**config.mk**
```make
export PLATFORM = asap7
export DESIGN_NAME = muldiv_seq_flat
export DESIGN_NICKNAME = d
export VERILOG_FILES = /design/src/rtl/muldiv_seq_pkg.sv /design/src/rtl/muldiv_seq_if.sv /design/src/rtl/muldiv_datapath.sv /design/src/rtl/muldiv_seq.sv /design/src/flat_wrapper.sv
export SDC_FILE = /design/constraint.sdc
export NUM_CORES = 1
export LEC_CHECK = 0
export ABC_AREA = 1
export BUFFER_PORTS_ARGS = -buffer_cell BUFx4_ASAP7_75t_R
export CELL_PAD_IN_SITES_DETAIL_PLACEMENT = 1
export CELL_PAD_IN_SITES_GLOBAL_PLACEMENT = 2
export CORE_MARGIN = 1.2
export CORE_UTILIZATION = 40
export CORNER = TC
export DETAILED_ROUTE_END_ITERATION = 10
export PLACE_DENSITY_LB_ADDON = 0.1
export SETUP_SLACK_MARGIN = 40.0
export SYNTH_ARGS = -nofsm -noshare
export SYNTH_HDL_FRONTEND = slang
export SYNTH_SLANG_ARGS = --single-unit
```
**constraint.sdc**
```tcl
# times in ps, capacitances in fF
create_clock -name clk -period 730 [get_ports clk]
set_input_delay 36.5 -clock clk [delete_from_list [all_inputs] [get_ports clk]]
set_output_delay 36.5 -clock clk [all_outputs]
set_load 5 [all_outputs]
```
**src/rtl/muldiv_seq_pkg.sv**
```systemverilog
// muldiv_seq_pkg: shared width, op encoding and FSM states for the HI/LO mul/div unit
package muldiv_seq_pkg;
    localparam int XLEN = 32;
    typedef enum logic [1:0] {OP_MULT = 2'd0, OP_MULTU = 2'd1, OP_DIV = 2'd2, OP_DIVU = 2'd3} op_e;
    typedef enum logic [1:0] {S_IDLE = 2'd0, S_RUN = 2'd1, S_DONE = 2'd2} state_e;
endpackage

```
**src/rtl/muldiv_seq_if.sv**
```systemverilog
// muldiv_seq_if: EX-stage issue/stall handshake and HI/LO read-out of the mul/div unit
interface muldiv_seq_if #(parameter int XLEN = 32);
    logic start;
    muldiv_seq_pkg::op_e op;
    logic [XLEN-1:0] op_a;
    logic [XLEN-1:0] op_b;
    logic rd_hilo;
    logic flush;
    logic busy;
    logic stall_req;
    logic done;
    logic div_by_zero;
    logic [XLEN-1:0] hi;
    logic [XLEN-1:0] lo;
    modport master(output start, op, op_a, op_b, rd_hilo, flush,
                   input busy, stall_req, done, div_by_zero, hi, lo);
    modport slave(input start, op, op_a, op_b, rd_hilo, flush,
                  output busy, stall_req, done, div_by_zero, hi, lo);
endinterface

```
**src/rtl/muldiv_datapath.sv**
```systemverilog
// muldiv_datapath: shift-add multiply and restoring divide sharing one 2*XLEN shift register
// Multiply keeps {partial, multiplier} in p; divide keeps {remainder, dividend/quotient}.
module muldiv_datapath import muldiv_seq_pkg::*; #(parameter int XLEN = 32) (
    input  logic            clk,
    input  logic            rst,
    input  logic            load,
    input  logic            step,
    input  op_e             op,
    input  logic [XLEN-1:0] op_a,
    input  logic [XLEN-1:0] op_b,
    output logic [XLEN-1:0] res_hi,
    output logic [XLEN-1:0] res_lo
);
    logic [2*XLEN-1:0] p_q, p_d, prod;
    logic [XLEN-1:0] b_q, b_d, a_mag, b_mag, quo, rem;
    logic is_div_q, is_div_d, neg_res_q, neg_res_d, neg_rem_q, neg_rem_d;
    logic sgn_op, a_neg, b_neg;
    logic [XLEN:0] add, shl, sub;

    always_comb begin
        sgn_op = op == OP_MULT || op == OP_DIV;
        a_neg = sgn_op & op_a[XLEN-1];
        b_neg = sgn_op & op_b[XLEN-1];
        a_mag = a_neg ? -op_a : op_a;
        b_mag = b_neg ? -op_b : op_b;
        is_div_d = load ? op[1] : is_div_q;
        neg_res_d = load ? a_neg ^ b_neg : neg_res_q;
        neg_rem_d = load ? a_neg : neg_rem_q;
        b_d = load ? (op[1] ? b_mag : a_mag) : b_q;
        add = {1'b0, p_q[2*XLEN-1:XLEN]} + {1'b0, b_q & {XLEN{p_q[0]}}};
        shl = p_q[2*XLEN-1:XLEN-1];
        // a borrow out of the trial subtraction means the divisor did not fit
        sub = shl - {1'b0, b_q};
        p_d = load ? {{XLEN{1'b0}}, op[1] ? a_mag : b_mag}
            : !step ? p_q
            : !is_div_q ? {add, p_q[XLEN-1:1]}
            : sub[XLEN] ? {shl[XLEN-1:0], p_q[XLEN-2:0], 1'b0}
            : {sub[XLEN-1:0], p_q[XLEN-2:0], 1'b1};
        prod = neg_res_q ? -p_d : p_d;
        quo = neg_res_q ? -p_d[XLEN-1:0] : p_d[XLEN-1:0];
        rem = neg_rem_q ? -p_d[2*XLEN-1:XLEN] : p_d[2*XLEN-1:XLEN];
        res_hi = is_div_q ? rem : prod[2*XLEN-1:XLEN];
        res_lo = is_div_q ? quo : prod[XLEN-1:0];
    end

    always_ff @(posedge clk) begin
        if (rst) begin
            p_q <= '0;
            b_q <= '0;
            is_div_q <= 1'b0;
            neg_res_q <= 1'b0;
            neg_rem_q <= 1'b0;
        end else begin
            p_q <= p_d;
            b_q <= b_d;
            is_div_q <= is_div_d;
            neg_res_q <= neg_res_d;
            neg_rem_q <= neg_rem_d;
        end
    end
endmodule

```
**src/rtl/muldiv_seq.sv**
```systemverilog
// muldiv_seq: multi-cycle MULT/MULTU/DIV/DIVU unit owning HI/LO, with pipeline stall request
// The pre-operation HI/LO are kept so a flush in DONE can undo the write-back.
module muldiv_seq import muldiv_seq_pkg::*; #(parameter int XLEN = 32) (
    input logic clk,
    input logic rst,
    muldiv_seq_if.slave bus
);
    state_e state_q, state_d;
    logic [5:0] cnt_q, cnt_d;
    logic [XLEN-1:0] hi_q, hi_d, lo_q, lo_d, hi_old_q, hi_old_d, lo_old_q, lo_old_d;
    logic [XLEN-1:0] res_hi, res_lo;
    logic dbz_q, dbz_d, accept, dz, last;

    muldiv_datapath #(.XLEN(XLEN)) u_dp (
        .clk(clk), .rst(rst), .load(accept), .step(state_q == S_RUN),
        .op(bus.op), .op_a(bus.op_a), .op_b(bus.op_b), .res_hi(res_hi), .res_lo(res_lo)
    );

    always_comb begin
        accept = state_q == S_IDLE && bus.start && !bus.flush;
        dz = bus.op[1] && bus.op_b == '0;
        last = state_q == S_RUN && cnt_q == 6'(XLEN-1);
        state_d = state_q;
        cnt_d = cnt_q;
        hi_d = hi_q;
        lo_d = lo_q;
        hi_old_d = hi_old_q;
        lo_old_d = lo_old_q;
        dbz_d = 1'b0;
        if (bus.flush && state_q != S_IDLE) begin
            state_d = S_IDLE;
            if (state_q == S_DONE) {hi_d, lo_d} = {hi_old_q, lo_old_q};
        end else if (accept) begin
            state_d = dz ? S_DONE : S_RUN;
            cnt_d = '0;
            {hi_old_d, lo_old_d} = {hi_q, lo_q};
            if (dz) {hi_d, lo_d, dbz_d} = {bus.op_a, {XLEN{1'b1}}, 1'b1};
        end else if (last) begin
            state_d = S_DONE;
            {hi_d, lo_d} = {res_hi, res_lo};
        end else if (state_q == S_RUN) begin
            cnt_d = cnt_q + 6'd1;
        end else if (state_q == S_DONE) begin
            state_d = S_IDLE;
        end
    end

    assign bus.busy = state_q != S_IDLE;
    assign bus.stall_req = bus.busy & (bus.start | bus.rd_hilo);
    assign bus.done = state_q == S_DONE && !bus.flush;
    assign bus.div_by_zero = dbz_q && state_q == S_DONE && !bus.flush;
    assign bus.hi = hi_q;
    assign bus.lo = lo_q;

    always_ff @(posedge clk) begin
        if (rst) begin
            state_q <= S_IDLE;
            cnt_q <= '0;
            hi_q <= '0;
            lo_q <= '0;
            hi_old_q <= '0;
            lo_old_q <= '0;
            dbz_q <= 1'b0;
        end else begin
            state_q <= state_d;
            cnt_q <= cnt_d;
            hi_q <= hi_d;
            lo_q <= lo_d;
            hi_old_q <= hi_old_d;
            lo_old_q <= lo_old_d;
            dbz_q <= dbz_d;
        end
    end
endmodule

```
**src/flat_wrapper.sv**
```systemverilog
// flat-port wrapper written by rule: the top's interface ports become plain ports
module muldiv_seq_flat import muldiv_seq_pkg::*;
#(parameter int XLEN = 32)
  (clk, rst, bus_start, bus_op, bus_op_a, bus_op_b, bus_rd_hilo, bus_flush, bus_busy, bus_stall_req, bus_done, bus_div_by_zero, bus_hi, bus_lo);
  muldiv_seq_if #(.XLEN(XLEN)) bus_i ();
  input logic clk;
  input logic rst;
  input wire logic [$bits(bus_i.start)-1:0] bus_start;
  input wire logic [$bits(bus_i.op)-1:0] bus_op;
  input wire logic [$bits(bus_i.op_a)-1:0] bus_op_a;
  input wire logic [$bits(bus_i.op_b)-1:0] bus_op_b;
  input wire logic [$bits(bus_i.rd_hilo)-1:0] bus_rd_hilo;
  input wire logic [$bits(bus_i.flush)-1:0] bus_flush;
  output wire logic [$bits(bus_i.busy)-1:0] bus_busy;
  output wire logic [$bits(bus_i.stall_req)-1:0] bus_stall_req;
  output wire logic [$bits(bus_i.done)-1:0] bus_done;
  output wire logic [$bits(bus_i.div_by_zero)-1:0] bus_div_by_zero;
  output wire logic [$bits(bus_i.hi)-1:0] bus_hi;
  output wire logic [$bits(bus_i.lo)-1:0] bus_lo;
  assign bus_i.start = bus_start;
  assign bus_i.op = bus_op;
  assign bus_i.op_a = bus_op_a;
  assign bus_i.op_b = bus_op_b;
  assign bus_i.rd_hilo = bus_rd_hilo;
  assign bus_i.flush = bus_flush;
  assign bus_busy = bus_i.busy;
  assign bus_stall_req = bus_i.stall_req;
  assign bus_done = bus_i.done;
  assign bus_div_by_zero = bus_i.div_by_zero;
  assign bus_hi = bus_i.hi;
  assign bus_lo = bus_i.lo;
  muldiv_seq #(.XLEN(XLEN)) u_core (.clk(clk), .rst(rst), .bus(bus_i));
endmodule
```
**asap7_excerpts/config.mk**
```make
# From asap7/config.mk (excerpt)
# The design's config.mk overrides what is set with ?=.
export DONT_USE_CELLS          = *x1p*_ASAP7* *xp*_ASAP7*
export DONT_USE_CELLS          += SDF* ICG*
export PLACE_DENSITY ?= 0.60
export MIN_ROUTING_LAYER       ?= M2
export MIN_CLK_ROUTING_LAYER   ?= M4
export MAX_ROUTING_LAYER       ?= M7
```
**asap7_excerpts/tech.lef**
```lef
# From asap7/lef/asap7_tech_1x_201209.lef (excerpt)
LAYER M1
  TYPE ROUTING ;
  DIRECTION VERTICAL ;
  PITCH 0.036 ;
  WIDTH 0.018 ;
END M1
LAYER M2
  TYPE ROUTING ;
  DIRECTION HORIZONTAL ;
  WIDTH 0.018 ;
  PITCH 0.045 0.036 ;
END M2
LAYER M3
  TYPE ROUTING ;
  DIRECTION VERTICAL ;
  PITCH 0.036 ;
  WIDTH 0.018 ;
END M3
LAYER M4
  TYPE ROUTING ;
  DIRECTION HORIZONTAL ;
  PITCH 0.048 ;
  WIDTH 0.024 ;
END M4
LAYER M5
  TYPE ROUTING ;
  DIRECTION VERTICAL ;
  PITCH 0.048 ;
  WIDTH 0.024 ;
END M5
LAYER M6
  TYPE ROUTING ;
  DIRECTION HORIZONTAL ;
  PITCH 0.064 ;
  WIDTH 0.032 ;
END M6
LAYER M7
  TYPE ROUTING ;
  DIRECTION VERTICAL ;
  PITCH 0.064 ;
  WIDTH 0.032 ;
  TYPE ROUTING ;
  DIRECTION VERTICAL ;
END M7
# From asap7/lef/asap7sc7p5t_28_R_1x_220121a.lef (excerpt)
SITE asap7sc7p5t
  CLASS CORE ;
  SIZE 0.054 BY 0.270 ;
END asap7sc7p5t
```
**asap7_excerpts/setRC.tcl**
```tcl
# From asap7/setRC.tcl (excerpt)
# kohm/um and fF/um, for estimates until the routed wires are extracted.
set_layer_rc -layer M2 -resistance 4.62311E-02 -capacitance 1.84542E-01
set_layer_rc -layer M3 -resistance 3.63251E-02 -capacitance 1.53955E-01
set_layer_rc -layer M4 -resistance 2.03083E-02 -capacitance 1.89434E-01
set_layer_rc -layer M5 -resistance 1.93005E-02 -capacitance 1.71593E-01
set_layer_rc -layer M6 -resistance 1.18619E-02 -capacitance 1.76146E-01
set_layer_rc -layer M7 -resistance 1.25311E-02 -capacitance 1.47030E-01
set_wire_rc -signal -resistance 3.23151E-02 -capacitance 1.73323E-01
set_wire_rc -clock -resistance 5.13971E-02 -capacitance 1.44549E-01
```
**asap7_excerpts/cells.lib**
```liberty
/* An excerpt, not the whole library; the values are those that the flow read. It holds, for a
   selection of cell families, the type with the most total area after synthesis (run 1). It also
   covers part of the worst setup path after synthesis (run 1). Delay tables are given for some arcs
   of that path. All files have the units and conditions of the first. Everything else is left out.
   */
/* asap7/lib/NLDM/asap7sc7p5t_AO_RVT_TT_nldm_211120.lib.gz */
library (asap7sc7p5t_AO_RVT_TT_nldm_211120) {
  delay_model : table_lookup;
  capacitive_load_unit (1,ff);
  leakage_power_unit : "1pW";
  time_unit : "1ps";
  voltage_unit : "1V";
  nom_temperature : 25;
  nom_voltage : 0.7;
  operating_conditions (PVT_0P7V_25C) {
    process : 1;
    temperature : 25;
    voltage : 0.7;
  }
  cell (AOI21x1_ASAP7_75t_R) {
    area : 0.11664;
    leakage_power () {
      value : 126.959;
    }
    pin (Y) {
      direction : output;
      function : "(!A1 * !B) + (!A2 * !B)";
    }
    pin (A1) {
      direction : input;
      capacitance : 1.11252;
    }
    pin (A2) {
      direction : input;
      capacitance : 0.963289;
    }
    pin (B) {
      direction : input;
      capacitance : 1.13437;
    }
  }
}
/* asap7/lib/NLDM/asap7sc7p5t_OA_RVT_TT_nldm_211120.lib.gz */
library (asap7sc7p5t_OA_RVT_TT_nldm_211120) {
  lu_table_template (delay_template_7x7_x1) {
    variable_1 : input_net_transition;
    variable_2 : total_output_net_capacitance;
  }
  cell (OAI21x1_ASAP7_75t_R) {
    area : 0.11664;
    leakage_power () {
      value : 140.085;
    }
    pin (Y) {
      direction : output;
      function : "(!A1 * !A2) + (!B)";
      timing () {
        related_pin : "A1";
        timing_sense : negative_unate;
        timing_type : combinational;
        cell_fall (delay_template_7x7_x1) {
          index_1 ("5, 10, 20, 40, 80, 160, 320");
          index_2 ("0.72, 1.44, 2.88, 5.76, 11.52, 23.04, 46.08");
          values ( \
            "7.64595, 9.78613, 13.9435, 22.1568, 38.5133, 71.1851, 136.515", \
            "8.78214, 10.9496, 15.1471, 23.3949, 39.765, 72.4456, 137.773", \
            "10.4612, 12.9974, 17.48, 25.8351, 42.2298, 74.9463, 140.161", \
            "12.9795, 16.0822, 21.3603, 30.4874, 47.0291, 79.747, 144.937", \
            "16.2554, 20.3794, 27.0943, 38.0057, 56.4349, 89.3578, 154.443", \
            "20.0422, 25.7636, 34.7543, 49.0812, 71.4362, 107.899, 173.718", \
            "24.0582, 31.8729, 44.2144, 63.6931, 92.9993, 138.167, 212.049" \
          );
        }
      }
    }
    pin (A1) {
      direction : input;
      capacitance : 1.1124;
    }
    pin (A2) {
      direction : input;
      capacitance : 0.952497;
    }
    pin (B) {
      direction : input;
      capacitance : 1.25069;
    }
  }
}
/* asap7/lib/NLDM/asap7sc7p5t_SEQ_RVT_TT_nldm_220123.lib */
library (asap7sc7p5t_SEQ_RVT_TT_nldm_220123) {
  cell (DFFHQNx1_ASAP7_75t_R) {
    area : 0.2916;
    leakage_power () {
      value : 229.737;
    }
    pin (QN) {
      direction : output;
      function : "IQN";
    }
    pin (CLK) {
      direction : input;
      capacitance : 0.474736;
    }
    pin (D) {
      direction : input;
      capacitance : 0.558822;
    }
    ff (IQN,IQNN) {
      clocked_on : "CLK";
      next_state : "!D";
    }
  }
}
/* asap7/lib/NLDM/asap7sc7p5t_SIMPLE_RVT_TT_nldm_211120.lib.gz */
library (asap7sc7p5t_SIMPLE_RVT_TT_nldm_211120) {
  lu_table_template (delay_template_7x7_x1) {
    variable_1 : input_net_transition;
    variable_2 : total_output_net_capacitance;
  }
  cell (NAND2x1_ASAP7_75t_R) {
    area : 0.08748;
    leakage_power () {
      value : 91.2355;
    }
    pin (Y) {
      direction : output;
      function : "(!A) + (!B)";
      timing () {
        related_pin : "B";
        timing_sense : negative_unate;
        timing_type : combinational;
        cell_fall (delay_template_7x7_x1) {
          index_1 ("5, 10, 20, 40, 80, 160, 320");
          index_2 ("0.72, 1.44, 2.88, 5.76, 11.52, 23.04, 46.08");
          values ( \
            "6.5223, 8.65977, 12.8212, 21.0656, 37.5115, 70.413, 136.198", \
            "8.14373, 10.2745, 14.4145, 22.6994, 39.1016, 72.107, 137.834", \
            "10.2158, 13.1088, 17.7457, 25.9856, 42.3784, 75.3163, 141.036", \
            "12.9037, 16.8992, 23.1671, 32.7547, 49.335, 82.1571, 147.899", \
            "15.9811, 21.3879, 30.0204, 43.0511, 62.8081, 95.4389, 161.352", \
            "19.2702, 26.6206, 38.4652, 56.308, 82.4591, 122.475, 188.335", \
            "21.6028, 31.7518, 47.6553, 72.2157, 108.6, 161.703, 241.635" \
          );
        }
      }
    }
    pin (A) {
      direction : input;
      capacitance : 0.990183;
    }
    pin (B) {
      direction : input;
      capacitance : 0.990331;
    }
  }
  cell (NOR2x1_ASAP7_75t_R) {
    area : 0.08748;
    leakage_power () {
      value : 82.0628;
    }
    pin (Y) {
      direction : output;
      function : "(!A * !B)";
    }
    pin (A) {
      direction : input;
      capacitance : 1.00136;
    }
    pin (B) {
      direction : input;
      capacitance : 1.01718;
    }
  }
}
```
[Use of the excerpt's cells after synthesis (run 1)]
Cells by type
  DFFHQNx1: count 236, total area 68.818 um2
  AOI21x1: count 339, total area 39.541 um2
  OAI21x1: count 293, total area 34.176 um2
  NOR2x1: count 326, total area 28.518 um2
  NAND2x1: count 305, total area 26.681 um2
  types not in the excerpt (37): count 1713, total area 156.458 um2
  all cells: count 3212, total area 354.192 um2

[Slew, load and delay along the worst setup path after synthesis (run 1)]
OpenSTA, ideal clock, no wires.
Launch
  path type: flip-flop to flip-flop
  launch clock arrival: 0.0 ps
Arcs
  DFFHQNx1: arc CLK -> QN, edges rise -> fall, input slew 0.0 ps, load capacitance 3.91 fF, cell delay 61.7 ps, arrival at the output 61.7 ps
  INVx1: arc A -> Y, edges fall -> rise, input slew 41.5 ps, load capacitance 3.06 fF, cell delay 29.4 ps, arrival at the output 91.0 ps
  NOR2x1: arc B -> Y, edges rise -> fall, input slew 35.7 ps, load capacitance 1.49 fF, cell delay 18.8 ps, arrival at the output 109.8 ps
  FAx1: arc CI -> CON, edges fall -> rise, input slew 24.9 ps, load capacitance 1.87 fF, cell delay 34.0 ps, arrival at the output 143.8 ps
  INVx1: arc A -> Y, edges rise -> fall, input slew 56.4 ps, load capacitance 1.67 fF, cell delay 21.5 ps, arrival at the output 165.4 ps
  AOI21x1: arc B -> Y, edges fall -> rise, input slew 24.0 ps, load capacitance 1.49 fF, cell delay 19.2 ps, arrival at the output 184.6 ps
  OAI21x1: arc A2 -> Y, edges rise -> fall, input slew 23.2 ps, load capacitance 1.97 fF, cell delay 15.7 ps, arrival at the output 200.2 ps
  OAI21x1: arc A2 -> Y, edges fall -> rise, input slew 19.3 ps, load capacitance 3.89 fF, cell delay 26.6 ps, arrival at the output 226.9 ps
  AOI21x1: arc A1 -> Y, edges rise -> fall, input slew 41.4 ps, load capacitance 2.49 fF, cell delay 23.8 ps, arrival at the output 250.6 ps
  OAI21x1: arc A2 -> Y, edges fall -> rise, input slew 27.6 ps, load capacitance 3.07 fF, cell delay 25.5 ps, arrival at the output 276.2 ps
  NOR2x2: arc B -> Y, edges rise -> fall, input slew 36.3 ps, load capacitance 5.90 fF, cell delay 25.4 ps, arrival at the output 301.6 ps
  NOR2x2: arc B -> Y, edges fall -> rise, input slew 34.6 ps, load capacitance 8.08 fF, cell delay 31.0 ps, arrival at the output 332.6 ps
  NAND2x1: arc B -> Y, edges rise -> fall, input slew 44.4 ps, load capacitance 0.96 fF, cell delay 14.6 ps, arrival at the output 347.2 ps
  AOI21x1: arc A2 -> Y, edges fall -> rise, input slew 17.2 ps, load capacitance 0.95 fF, cell delay 14.4 ps, arrival at the output 361.6 ps
  OAI21x1: arc A2 -> Y, edges rise -> fall, input slew 19.1 ps, load capacitance 6.18 fF, cell delay 27.0 ps, arrival at the output 388.6 ps
  INVx2: arc A -> Y, edges fall -> rise, input slew 43.3 ps, load capacitance 4.06 fF, cell delay 23.9 ps, arrival at the output 412.6 ps
  NOR2x2: arc A -> Y, edges rise -> fall, input slew 28.0 ps, load capacitance 2.98 fF, cell delay 18.8 ps, arrival at the output 431.4 ps
  NAND2x2: arc A -> Y, edges fall -> rise, input slew 19.6 ps, load capacitance 3.21 fF, cell delay 19.2 ps, arrival at the output 450.6 ps
  AND2x4: arc B -> Y, edges rise -> rise, input slew 24.2 ps, load capacitance 3.04 fF, cell delay 24.6 ps, arrival at the output 475.2 ps
  NOR3x1: arc C -> Y, edges rise -> fall, input slew 12.4 ps, load capacitance 1.91 fF, cell delay 18.5 ps, arrival at the output 493.6 ps
  NAND2x1: arc B -> Y, edges fall -> rise, input slew 27.6 ps, load capacitance 1.48 fF, cell delay 19.1 ps, arrival at the output 512.8 ps
  AND2x2: arc B -> Y, edges rise -> rise, input slew 21.2 ps, load capacitance 1.11 fF, cell delay 23.6 ps, arrival at the output 536.3 ps
  OAI21x1: arc A1 -> Y, edges rise -> fall, input slew 11.1 ps, load capacitance 0.96 fF, cell delay 9.7 ps, arrival at the output 546.0 ps
  AOI21x1: arc A2 -> Y, edges fall -> rise, input slew 13.4 ps, load capacitance 0.56 fF, cell delay 11.8 ps, arrival at the output 557.8 ps
At the end point
  data arrival time: 557.8 ps
  required time: 709.4 ps
  setup slack: 151.6 ps

==> results of run 1 <==
power groups by stage:
stage                     clock network, mW  registers [mW]  logic, mW
after detailed placement                  0           0.480      0.860
after global placement                    0           0.480      0.857
after floorplan                           0           0.467      0.732
final                                 0.338           0.468      0.868
after global routing                  0.353           0.469      0.903
after CTS                             0.341           0.468      0.865
layer usage:
| layer | up-vias | GRT usage (%) | routed length, um |
|---|---|---|---|
| M1 | 10600 | - | - |
| M2 | 16300 | 30.8 | 4760 |
| M3 | 1254 | 28.5 | 5920 |
| M4 | 167 | 2.43 | 745 |
| M5 | 0 | 2.15 | 305 |
| M6 | 0 | 0 | 0 |
| M7 | - | 0 | 0 |
final cells by class:
type / count / area share [%]
multi-input cells: 2375 / 67.4
flip-flops and latches: 236 / 18.3
repair buffers: 198 / 5.23
inverters: 429 / 5.06
well taps: 273 / 2.12
clock buffers: 21 / 1.59
clock inverters: 8 / 0.311
how the worst max path moves through the flow:
| stage | slack (ps) | from | cells past startpoint | endpoint |
|---|---|---|---|---|
| floorplan | 152 | u_core.u_dp.p_q[31] | 23 | u_core.bus.hi[27] |
| global placement | 60 | u_core.u_dp.b_q[1] | 20 | u_core.bus.hi[7] |
| detailed placement | 49 | u_core.u_dp.b_q[1] | 20 | u_core.bus.hi[7] |
| CTS | 54 | u_core.u_dp.b_q[1] | 20 | u_core.bus.hi[7] |
| global route | 45 | u_core.u_dp.b_q[1] | 21 | u_core.bus.hi[7] |
| finish | 68 | u_core.u_dp.p_q[0] | 20 | u_core.bus.hi[27] |
through the flow:
step	area, um^2	setup WS [ps]
after global routing	376	45.5
after global placement	367	60.3
after floorplan	354	152
after CTS	375	54.1
after detailed placement	367	48.9
final	376	68.4
flip-flops by register name (all words and copies together), names as in the netlist:
| signal | cells |
|---|---|
| u_core.u_dp.p_q | 64 |
| u_core.state_q | 2 |
| u_core.bus.lo | 32 |
| u_core.cnt_q | 6 |
| u_core.hi_old_q | 32 |
| u_core.bus.hi | 32 |
| u_core.u_dp.b_q | 32 |
| u_core.u_dp.is_div_q | 1 |
| u_core.u_dp.neg_rem_q | 1 |
| u_core.u_dp.neg_res_q | 1 |
| u_core.lo_old_q | 32 |
| u_core.dbz_q | 1 |
cell families after synthesis:
family	after synthesis	share of synthesized area (%)
buffers and inverters	601	9.17
xor gates and xnor gates	179	8.12
adders and majority gates	1	0.0576
DFF	236	19.4
and+or+nand+nor	981	26.5
AOI/OAI and AO/OA	1214	36.7
Yosys cell counts (4+ instances only):
| cell type | n | area, um^2 |
|---|---|---|
| INVx1 | 420 | 18.4 |
| NOR3x1 | 30 | 4.81 |
| AOI21x1 | 339 | 39.5 |
| BUFx6f | 4 | 0.583 |
| XNOR2x2 | 32 | 5.13 |
| XOR2x2 | 143 | 22.9 |
| OAI21x1 | 293 | 34.2 |
| DFFHQNx1 | 236 | 68.8 |
| OR2x2 | 7 | 0.612 |
| OR3x1 | 47 | 4.11 |
| AO22x1 | 27 | 3.54 |
| BUFx3 | 15 | 1.31 |
| INVx2 | 7 | 0.408 |
| NAND3x1 | 54 | 8.66 |
| AND3x1 | 44 | 3.85 |
| NAND2x1 | 305 | 26.7 |
| OAI22x1 | 11 | 1.60 |
| AO21x1 | 367 | 32.1 |
| OR4x1 | 6 | 0.612 |
| OA211x2 | 4 | 0.467 |
| BUFx2 | 145 | 10.6 |
| AO32x1 | 25 | 2.92 |
| AND2x2 | 129 | 11.3 |
| BUFx4f | 5 | 0.583 |
| OA21x2 | 138 | 14.1 |
| NAND2x2 | 12 | 1.75 |
| NOR2x2 | 16 | 2.33 |
| NOR2x1 | 326 | 28.5 |
what timing repair did:
item	CTS	global route
setup buffers	0	1
hold endpoints to repair	14	0
endpoints found under the setup margin	0	14
hold buffers	14	0
gates resized for setup	0	3
critical path: stages, from the launching register on:
cell	delay, ps
DFFHQNx1	53
BUFx3	42
OR3x1	69
NAND2x1	37
NOR2x1	20
INVx1	23
NOR2x1	28
AO21x1	35
AOI21x1	27
OR2x2	28
NAND2x1	10
OAI21x1	14
OAI21x1	31
NAND2x1	42
NOR2x1	21
NAND2x1	19
OAI21x1	12
NAND2x1	26
AND2x2	26
OAI21x1	10
AOI21x1	13
==> run_results.csv, run 1 <==
group,metric,value,unit
status,status,"finished, final reports clean",
timing,fmax,1.51,GHz
synth,synth_cell_type_count,42,
timing,rsz0062_at_grt,"no",
timing,worstMarginPinSlew,234,ps
critical_path,crit_type,"reg2reg",
routing,via_count,28300,
layout,nets,3329,
layout,fin_cells,3540,
worst_hold_path,holdCritPathClass,"in2reg",
grt,grt_overflow,0,
grt,grt_max_degree,78,
pwr,clockPowerShare,20.2,%
critical_path,r2r-end,"u_core.bus.hi[27]",
routing,drt_first_iter_violations,348,
layout,final_util,43.0,%
critical_path,crit_required,804,ps
critical_path,endpoint_kind,"flop",
critical_path,crit_arrival,736,ps
die,fp.coreArea,874,um^2
grt,grt_pass1_wl,16800,um
routing,drcViolationCount,0,
clock_tree,htree_levels,1,
die,start_util,40.5,%
synth,avgSynthCellArea,0.110,um^2
timing,slew_headroom,26.8,%
timing,holdWs,5.87,ps
placed_design,post-dp-hpwl,9550,um
layout,multi_input_area,253,um^2
pwr,p_leak,333,nW
timing,min_period_over_period,90.6,%
timing,final.setup.tns,0,ps
worst_hold_path,holdPathStages,4,
clock_tree,cts_tree,"done",
layout,syn_to_final_growth,6.03,%
critical_path,cp_max_fo,46,
pwr,p_sw,0.735,mW
timing,slew_violations,0,
routing,avgRoutedWirePerCell,3.31,um
layout,drive_gt1_share,22.3,%
synth,synthFlopType,"DFFHQNx1",
timing,setup_viol,0,
timing,fin_crit,662,ps
pwr,ir_drop,1.84,mV
die,die_w,32.2,um
synth,synth-seq-cells,236,
pwr,pwr-share-comb,51.8,%
worst_hold_path,hold_start,"bus_op_a[17]",
synth,ys_warn_count,1,
pwr,swShare,43.9,%
placed_design,dp.cells,3496,
die,rows,109,
pwr,power.share.sequential,28.0,%
placed_design,place_congestion,0.637,
clock_tree,clockBufferDepth,3,
pwr,powerDensity,4460,nW/um^2
pwr,p_int,0.938,mW
run,cap_violations,0,
layout,antenna_cells,0,
critical_path,reg2reg_slack,68,ps
pwr,finalPower,1.67,mW
grt,grt_usage,13.3,%
routing,dr.pass1.iters,5,
timing,hold_viol,0,
routing,viasPerCell,8.01,
clock_tree,numClockSinks,236,
worst_hold_path,min_to,"u_core.bus.hi[17]",
routing,drt-total-wl,11700,um
synth,synthArstFlopShare,0,%
layout,nFillCells,5901,
layout,seq_area,68.8,um^2
routing,ant_nets,0,
clock_tree,insertion_delay,91,ps
grt,grt_pass1_vias,26300,
die,io_pins,139,
synth,seq_area_frac_synth,19.4,%
layout,layout_common_cells,"415 x INVx1, 367 x AO21x1, 339 x AOI21x1",
layout,final_common_cell,"INVx1",
synth,syn_nets,3284,
critical_path,critPathLaunchType,"flop",
critical_path,r2r-start,"u_core.u_dp.p_q[0]",
clock_tree,cts.clk_slew.worst_paths,16,ps
die,die_h,32.2,um
clock_tree,root_buffer,"BUFx8",
synth,postSynthCellCount,3212,
timing,clock_skew,12.2,ps
synth,synth_area,354,um^2
clock_tree,cts_buffers,17,
placed_design,io_buffers,138,
critical_path,r2r_cells,20,
die,die_area,1030,um^2
(Power assumes the default switching activity.)
==> run 2, diff against run 1 <==
==> constraint.sdc (replaced) <==
# times in ps, capacitances in fF
create_clock -name clk -period 730 [get_ports clk]
set_input_delay 109.5 -clock clk [delete_from_list [all_inputs] [get_ports clk]]
set_output_delay 109.5 -clock clk [all_outputs]
set_load 5 [all_outputs]
==> run_results.csv, run 2 (synthesized netlist as in run 1, its figures left out) <==
group,metric,value,unit
critical_path,endpoint_kind,"flop",
placed_design,post-dp-hpwl,9350,um
timing,fmax,1.50,GHz
clock_tree,cts_buffers,16,
routing,drt-total-wl,11600,um
timing,setup_viol,0,
layout,nFillCells,5885,
placed_design,io_buffers,138,
grt,use_m2,30.8,%
grt,grt_pass1_wl,16600,um
routing,viasPerCell,8.06,
die,start_util,40.5,%
worst_hold_path,holdCritPathClass,"reg2reg",
clock_tree,root_buffer,"BUFx8",
grt,grt_pass1_vias,26200,
routing,drt_first_iter_violations,425,
routing,ant_nets,0,
critical_path,cp_slowest_cell,"DFFHQNx1",
layout,antenna_cells,0,
clock_tree,postCtsHoldBufs,0,
timing,min_period_over_period,91.4,%
run,cap_violations,0,
placed_design,place_congestion,0.635,
clock_tree,cts.clk_slew.worst_paths,24,ps
layout,drive_gt1_share,22.4,%
die,die_h,32.2,um
critical_path,crit_required,807,ps
layout,top_register,"u_core.u_dp.p_q",
placed_design,dp.cells,3496,
timing,rsz0062_at_grt,"no",
critical_path,crit_chain,"BUFx6f, NOR2x1, NAND2x1, INVx1, NOR2x1, NAND2x1, NOR2x1, NAND2x1, OR3x1, INVx1, NOR2x1, AOI21x1, AOI21x1, AOI21x1, INVx3, NAND2x2, NOR2x2, NAND2x2, OAI21x1, NAND2x1, AND2x2, OAI21x1, AOI21x1",
pwr,ir_drop,2.25,mV
timing,hold_viol,0,
grt,grt_usage,13.1,%
layout,layout_common_cells,"415 x INVx1, 367 x AO21x1, 339 x AOI21x1",
die,rows,109,
clock_tree,insertion_delay,90,ps
routing,dr.pass1.iters,6,
critical_path,crit_arrival,744,ps
grt,grt_max_degree,107,
layout,seq_area,68.8,um^2
timing,worstMarginPinSlew,309,ps
timing,slew_headroom,3.45,%
grt,grt_overflow,0,
die,io_pins,139,
clock_tree,numClockSinks,236,
die,fp.coreArea,874,um^2
layout,nets,3333,
pwr,p_leak,337,nW
timing,fin_crit,667,ps
critical_path,cp_slowest_stage_delay,58,ps
clock_tree,htree_levels,1,
routing,drcViolationCount,0,
grt,grt-busiest-layer,"M2",
timing,clock_skew,9.00,ps
critical_path,crit_type,"reg2reg",
die,die_area,1030,um^2
critical_path,cp_max_fo,46,
die,die_w,32.2,um
pwr,powerDensity,4560,nW/um^2
layout,final_common_cell,"INVx1",
layout,largest_register_ff_count,64,
grt,use_m3,28.2,%
grt,m4_usage,2.18,%
layout,fin_cells,3544,
timing,slew_violations,0,
routing,via_count,28600,
clock_tree,clockBufferDepth,3,
clock_tree,cts_tree,"done",
status,status,"finished, final reports clean",
layout,syn_to_final_growth,6.46,%
layout,multi_input_area,253,um^2
critical_path,critPathLaunchType,"flop",
routing,avgRoutedWirePerCell,3.28,um
timing,final.setup.tns,0,ps
run 2: cell types whose count changed in the layout (fill, tap and decap cells not counted):
cell / delta
BUFx4f: +2
INVx5: -1
INVx3: -4
BUFx24: +2
BUFx2: -14
CKINVDCx5p33: -1
BUFx3: +12
BUFx6f: +6
NAND2x1: +1
INVx8: +1
run 2: path summary, 6_finish.rpt:
kind                            from            endpoint  slack (ps)  cells after the start
hold reg to reg     u_core.bus.hi[1]  u_core.hi_old_q[1]          53                      1
setup reg to reg  u_core.u_dp.p_q[0]   u_core.bus.hi[28]          63                     23
setup / recovery  u_core.u_dp.p_q[0]   u_core.bus.hi[28]          63                     23
hold / removal      u_core.bus.hi[1]  u_core.hi_old_q[1]          53                      1
run 2: repair_timing:
item                                    4_1_cts  5_1_grt
resized for setup                             0        2
endpoints found under the setup margin        0       18
setup buffers                                 0       19
run 2: report_power, final:
part	total [mW]	switching [mW]	internal, mW
sequential	0.466	0.0363	0.430
clock	0.363	0.158	0.205
combinational	0.889	0.544	0.345
total	1.72	0.737	0.980
run 2: layout make-up:
cell class                 count  share of cell area [%]
multi-input combinational   2376                    67.1
clock inverter                 3                   0.159
sequential                   236                    18.3
clock buffer                  25                    1.86
timing repair buffer         202                    5.47
tap                          273                    2.11
inverter                     429                    5.04
run 2: stage by stage:
| stage | hold slack [ps] | total power, mW | utilization [%] | cell area [um^2] | worst slack (ps) |
|---|---|---|---|---|---|
| after detailed placement | 53.4 | 1.34 | 42.0 | 367 | 40.5 |
| after global routing | 54.5 | 1.77 | 43.1 | 377 | 40.0 |
| after floorplan | 51.4 | 1.20 | - | 354 | 141 |
| after CTS | 53.6 | 1.69 | 42.9 | 375 | 42.3 |
| after global placement | 52.5 | 1.33 | 42.0 | 367 | 50.2 |
| final | 52.7 | 1.72 | 43.1 | 377 | 62.6 |
run 2: critical path, delay by kind of cell, from the launching register on:
family,cells,cell delay (ps)
flip-flops,1,58
AND/OR/NAND/NOR,13,331
AO/OA/AOI/OAI,6,128
buffers and inverters,4,89
run 2: per-layer routing:
metal  share of wire (%)  wire [um]  up-vias
M7                     0          0        -
M6                     0          0        0
M5                   1.9        220        0
M4                   6.9        797      157
M3                    51       5890     1321
M2                    40       4700    16400
M1                     -          -    10600
==> run 3, diff against run 2 <==
ABC_AREA = 0   (was 1)
CORE_UTILIZATION = 41   (was 40)
==> run_results.csv, run 3 <==
group,metric,value,unit
status,status,"finished, final reports clean",
layout,top_register,"u_core.u_dp.p_q",
synth,yosys.cell_count.top_type,"DFFHQNx1",
die,die_w,31.2,um
synth,synthTopCellsByArea,"DFFHQNx1 20%, XNOR2x2 7.6%, OA211x2 5.8%",
critical_path,reg2reg_slack,40,ps
pwr,p_leak,347,nW
die,fp.coreArea,824,um^2
critical_path,r2r-start,"u_core.u_dp.p_q[0]",
routing,viasPerCell,9.18,
pwr,ir_drop,1.65,mV
synth,synth_cell_type_count,50,
die,die_h,31.2,um
synth,postSynthCellCount,2834,
layout,largest_register_ff_count,64,
timing,setup_viol,0,
synth,synth_area,341,um^2
layout,syn_to_final_growth,6.91,%
layout,drive_gt1_share,43.3,%
grt,grt_overflow,0,
routing,ant_nets,0,
run,cap_violations,0,
critical_path,cp_max_fo,42,
synth,synthArstFlopShare,0,%
timing,worstMarginPinSlew,319,ps
timing,hold_viol,0,
timing,fmax,1.45,GHz
synth,ys_warn_count,1,
layout,layout_common_cells,"231 x DFFHQNx1, 225 x AND2x2, 221 x AO21x1",
timing,rsz0062_at_grt,"yes",
critical_path,crit_arrival,771,ps
pwr,powerDensity,4240,nW/um^2
critical_path,cp_slowest_cell,"DFFHQNx2",
worst_hold_path,min_to,"u_core.bus.hi[24]",
clock_tree,clockBufferDepth,3,
critical_path,crit_chain,"BUFx10, BUFx12f, NOR2x1, XNOR2x2, AO32x1, AO21x1, OR3x1, OA211x2, OA211x2, OR3x1, AO31x2, AND2x2, AND3x1, AO32x1, AO21x1, AO221x1, OA211x2",
placed_design,io_buffers,138,
layout,final_common_cell,"DFFHQNx1",
routing,via_count,29000,
synth,synth-seq-cells,236,
clock_tree,cts_buffers,16,
worst_hold_path,holdPathStages,1,
routing,dr.pass1.iters,4,
critical_path,cpMostUsedCell,"OA211x2",
synth,synth_top_area_share,20.2,%
routing,drt-total-wl,12000,um
critical_path,crit_family,"compound AO/OA/AOI/OAI gates",
grt,grt_pass1_wl,16800,um
synth,synthTopCellsByCount,"236 x DFFHQNx1, 225 x AND2x2, 224 x AO21x1, 214 x BUFx2, 188 x INVx1",
layout,nFillCells,5275,
timing,slew_headroom,0.190,%
clock_tree,numClockSinks,236,
synth,synthFlopType,"DFFHQNx1",
critical_path,r2r_cells,17,
clock_tree,cts_tree,"done",
clock_tree,htree_levels,1,
routing,drt_first_iter_violations,655,
die,start_util,41.4,%
grt,grt_pass1_vias,25600,
clock_tree,cts.clk_slew.worst_paths,17,ps
placed_design,place_congestion,0.620,
synth,avgSynthCellArea,0.120,um^2
grt,grt_usage,14.2,%
critical_path,critPathLaunchType,"flop",
worst_hold_path,holdCritPathClass,"reg2reg",
timing,min_period_over_period,94.6,%
layout,nets,2956,
worst_hold_path,hold_start,"u_core.bus.hi[24]",
timing,clock_skew,13.8,ps
critical_path,r2r-end,"u_core.bus.hi[29]",
synth,yosysTopAreaCell,"DFFHQNx1",
routing,drcViolationCount,0,
placed_design,post-dp-hpwl,9190,um
timing,slew_violations,0,
die,io_pins,139,
critical_path,endpoint_kind,"flop",
clock_tree,insertion_delay,94,ps
timing,final.setup.tns,0,ps
critical_path,cp_slowest_stage_delay,71,ps
critical_path,crit_required,810,ps
layout,final_util,44.3,%
grt,grt_max_degree,83,
routing,avgRoutedWirePerCell,3.79,um
critical_path,crit_type,"reg2reg",
synth,seq_area_frac_synth,20.2,%
synth,syn_nets,2906,
die,rows,106,
timing,fin_crit,690,ps
critical_path,crit_buf_inv,2,
layout,antenna_cells,0,
clock_tree,root_buffer,"BUFx8",
die,die_area,976,um^2
[run 3: worst max-delay path by stage]
stage | startpoint | to | slack [ps] | cells past startpoint
6_report | u_core.u_dp.p_q[0] | u_core.bus.hi[29] | 40 | 17
4_1_cts | u_core.u_dp.b_q[1] | u_core.bus.hi[13] | 44 | 16
2_1_floorplan | bus_op_b[3] | u_core.bus.hi[6] | 56 | 18
5_1_grt | u_core.u_dp.p_q[0] | u_core.bus.hi[29] | 38 | 17
3_5_place_dp | bus_op_b[2] | u_core.bus.hi[13] | 8 | 17
3_3_place_gp | bus_op_b[2] | u_core.bus.hi[13] | 12 | 17
[run 3: area by class of cell]
cell class / instances / area [um^2] / area share [%]
well taps: 266 / 7.76 / 2.13
multi-input cells: 2171 / 246 / 67.5
repair buffers: 270 / 26.9 / 7.37
clock inverters: 4 / 0.627 / 0.172
inverters: 189 / 8.34 / 2.29
clock buffers: 23 / 6.20 / 1.70
flip-flops and latches: 236 / 68.9 / 18.9
[run 3: power by group]
part | leakage, nW | total (mW) | internal, mW | switching, mW
Clock | 10.2 | 0.339 | 0.183 | 0.157
Sequential | 52.8 | 0.458 | 0.428 | 0.0300
Combinational | 284 | 0.748 | 0.352 | 0.395
Total | 347 | 1.54 | 0.962 | 0.582
[run 3: logic make-up (layout without fill, tap and decap cells)]
group           Yosys count  after routing  share of synthesized area [%]
simple gates            990            990                           26.6
buf+inv                 428            486                           7.82
fa+ha+maj                28             28                           1.10
compound gates          911            911                           33.0
flops                   236            236                           20.2
xor+xnor                241            242                           11.4
[run 3: per-layer routing]
metal | global-route usage (%) | share of wire [%] | wire [um] | vias to the layer above
M7 | 0.0400 | 0.025 | 3 | -
M6 | 0 | 0.0083 | 1 | 2
M5 | 2.57 | 2.8 | 331 | 3
M4 | 2.64 | 7.8 | 931 | 200
M3 | 31.3 | 52 | 6210 | 1697
M2 | 31.8 | 38 | 4510 | 16900
M1 | - | - | - | 10300
[run 3: metrics by stage]
| stage | cells | cell area (um^2) | total power [mW] | worst slack [ps] | hold slack, ps |
|---|---|---|---|---|---|
| after global placement | 3124 | 357 | 1.20 | 11.5 | 51.9 |
| after detailed placement | 3124 | 357 | 1.20 | 8.28 | 51.8 |
| after global routing | 3159 | 365 | 1.58 | 38.3 | 54.1 |
| after floorplan | 2834 | 341 | 1.06 | 55.8 | 50.2 |
| after CTS | 3153 | 364 | 1.54 | 43.7 | 52.4 |
| final | 3159 | 365 | 1.54 | 39.5 | 52.3 |
[run 3: repair_timing]
action                     4_1_cts  5_1_grt
pin swaps                        1        3
setup endpoints to repair        6       20
hold buffers                     0        0
setup buffers                    2        5
gates resized for setup          1       13
gates cloned                     0        1
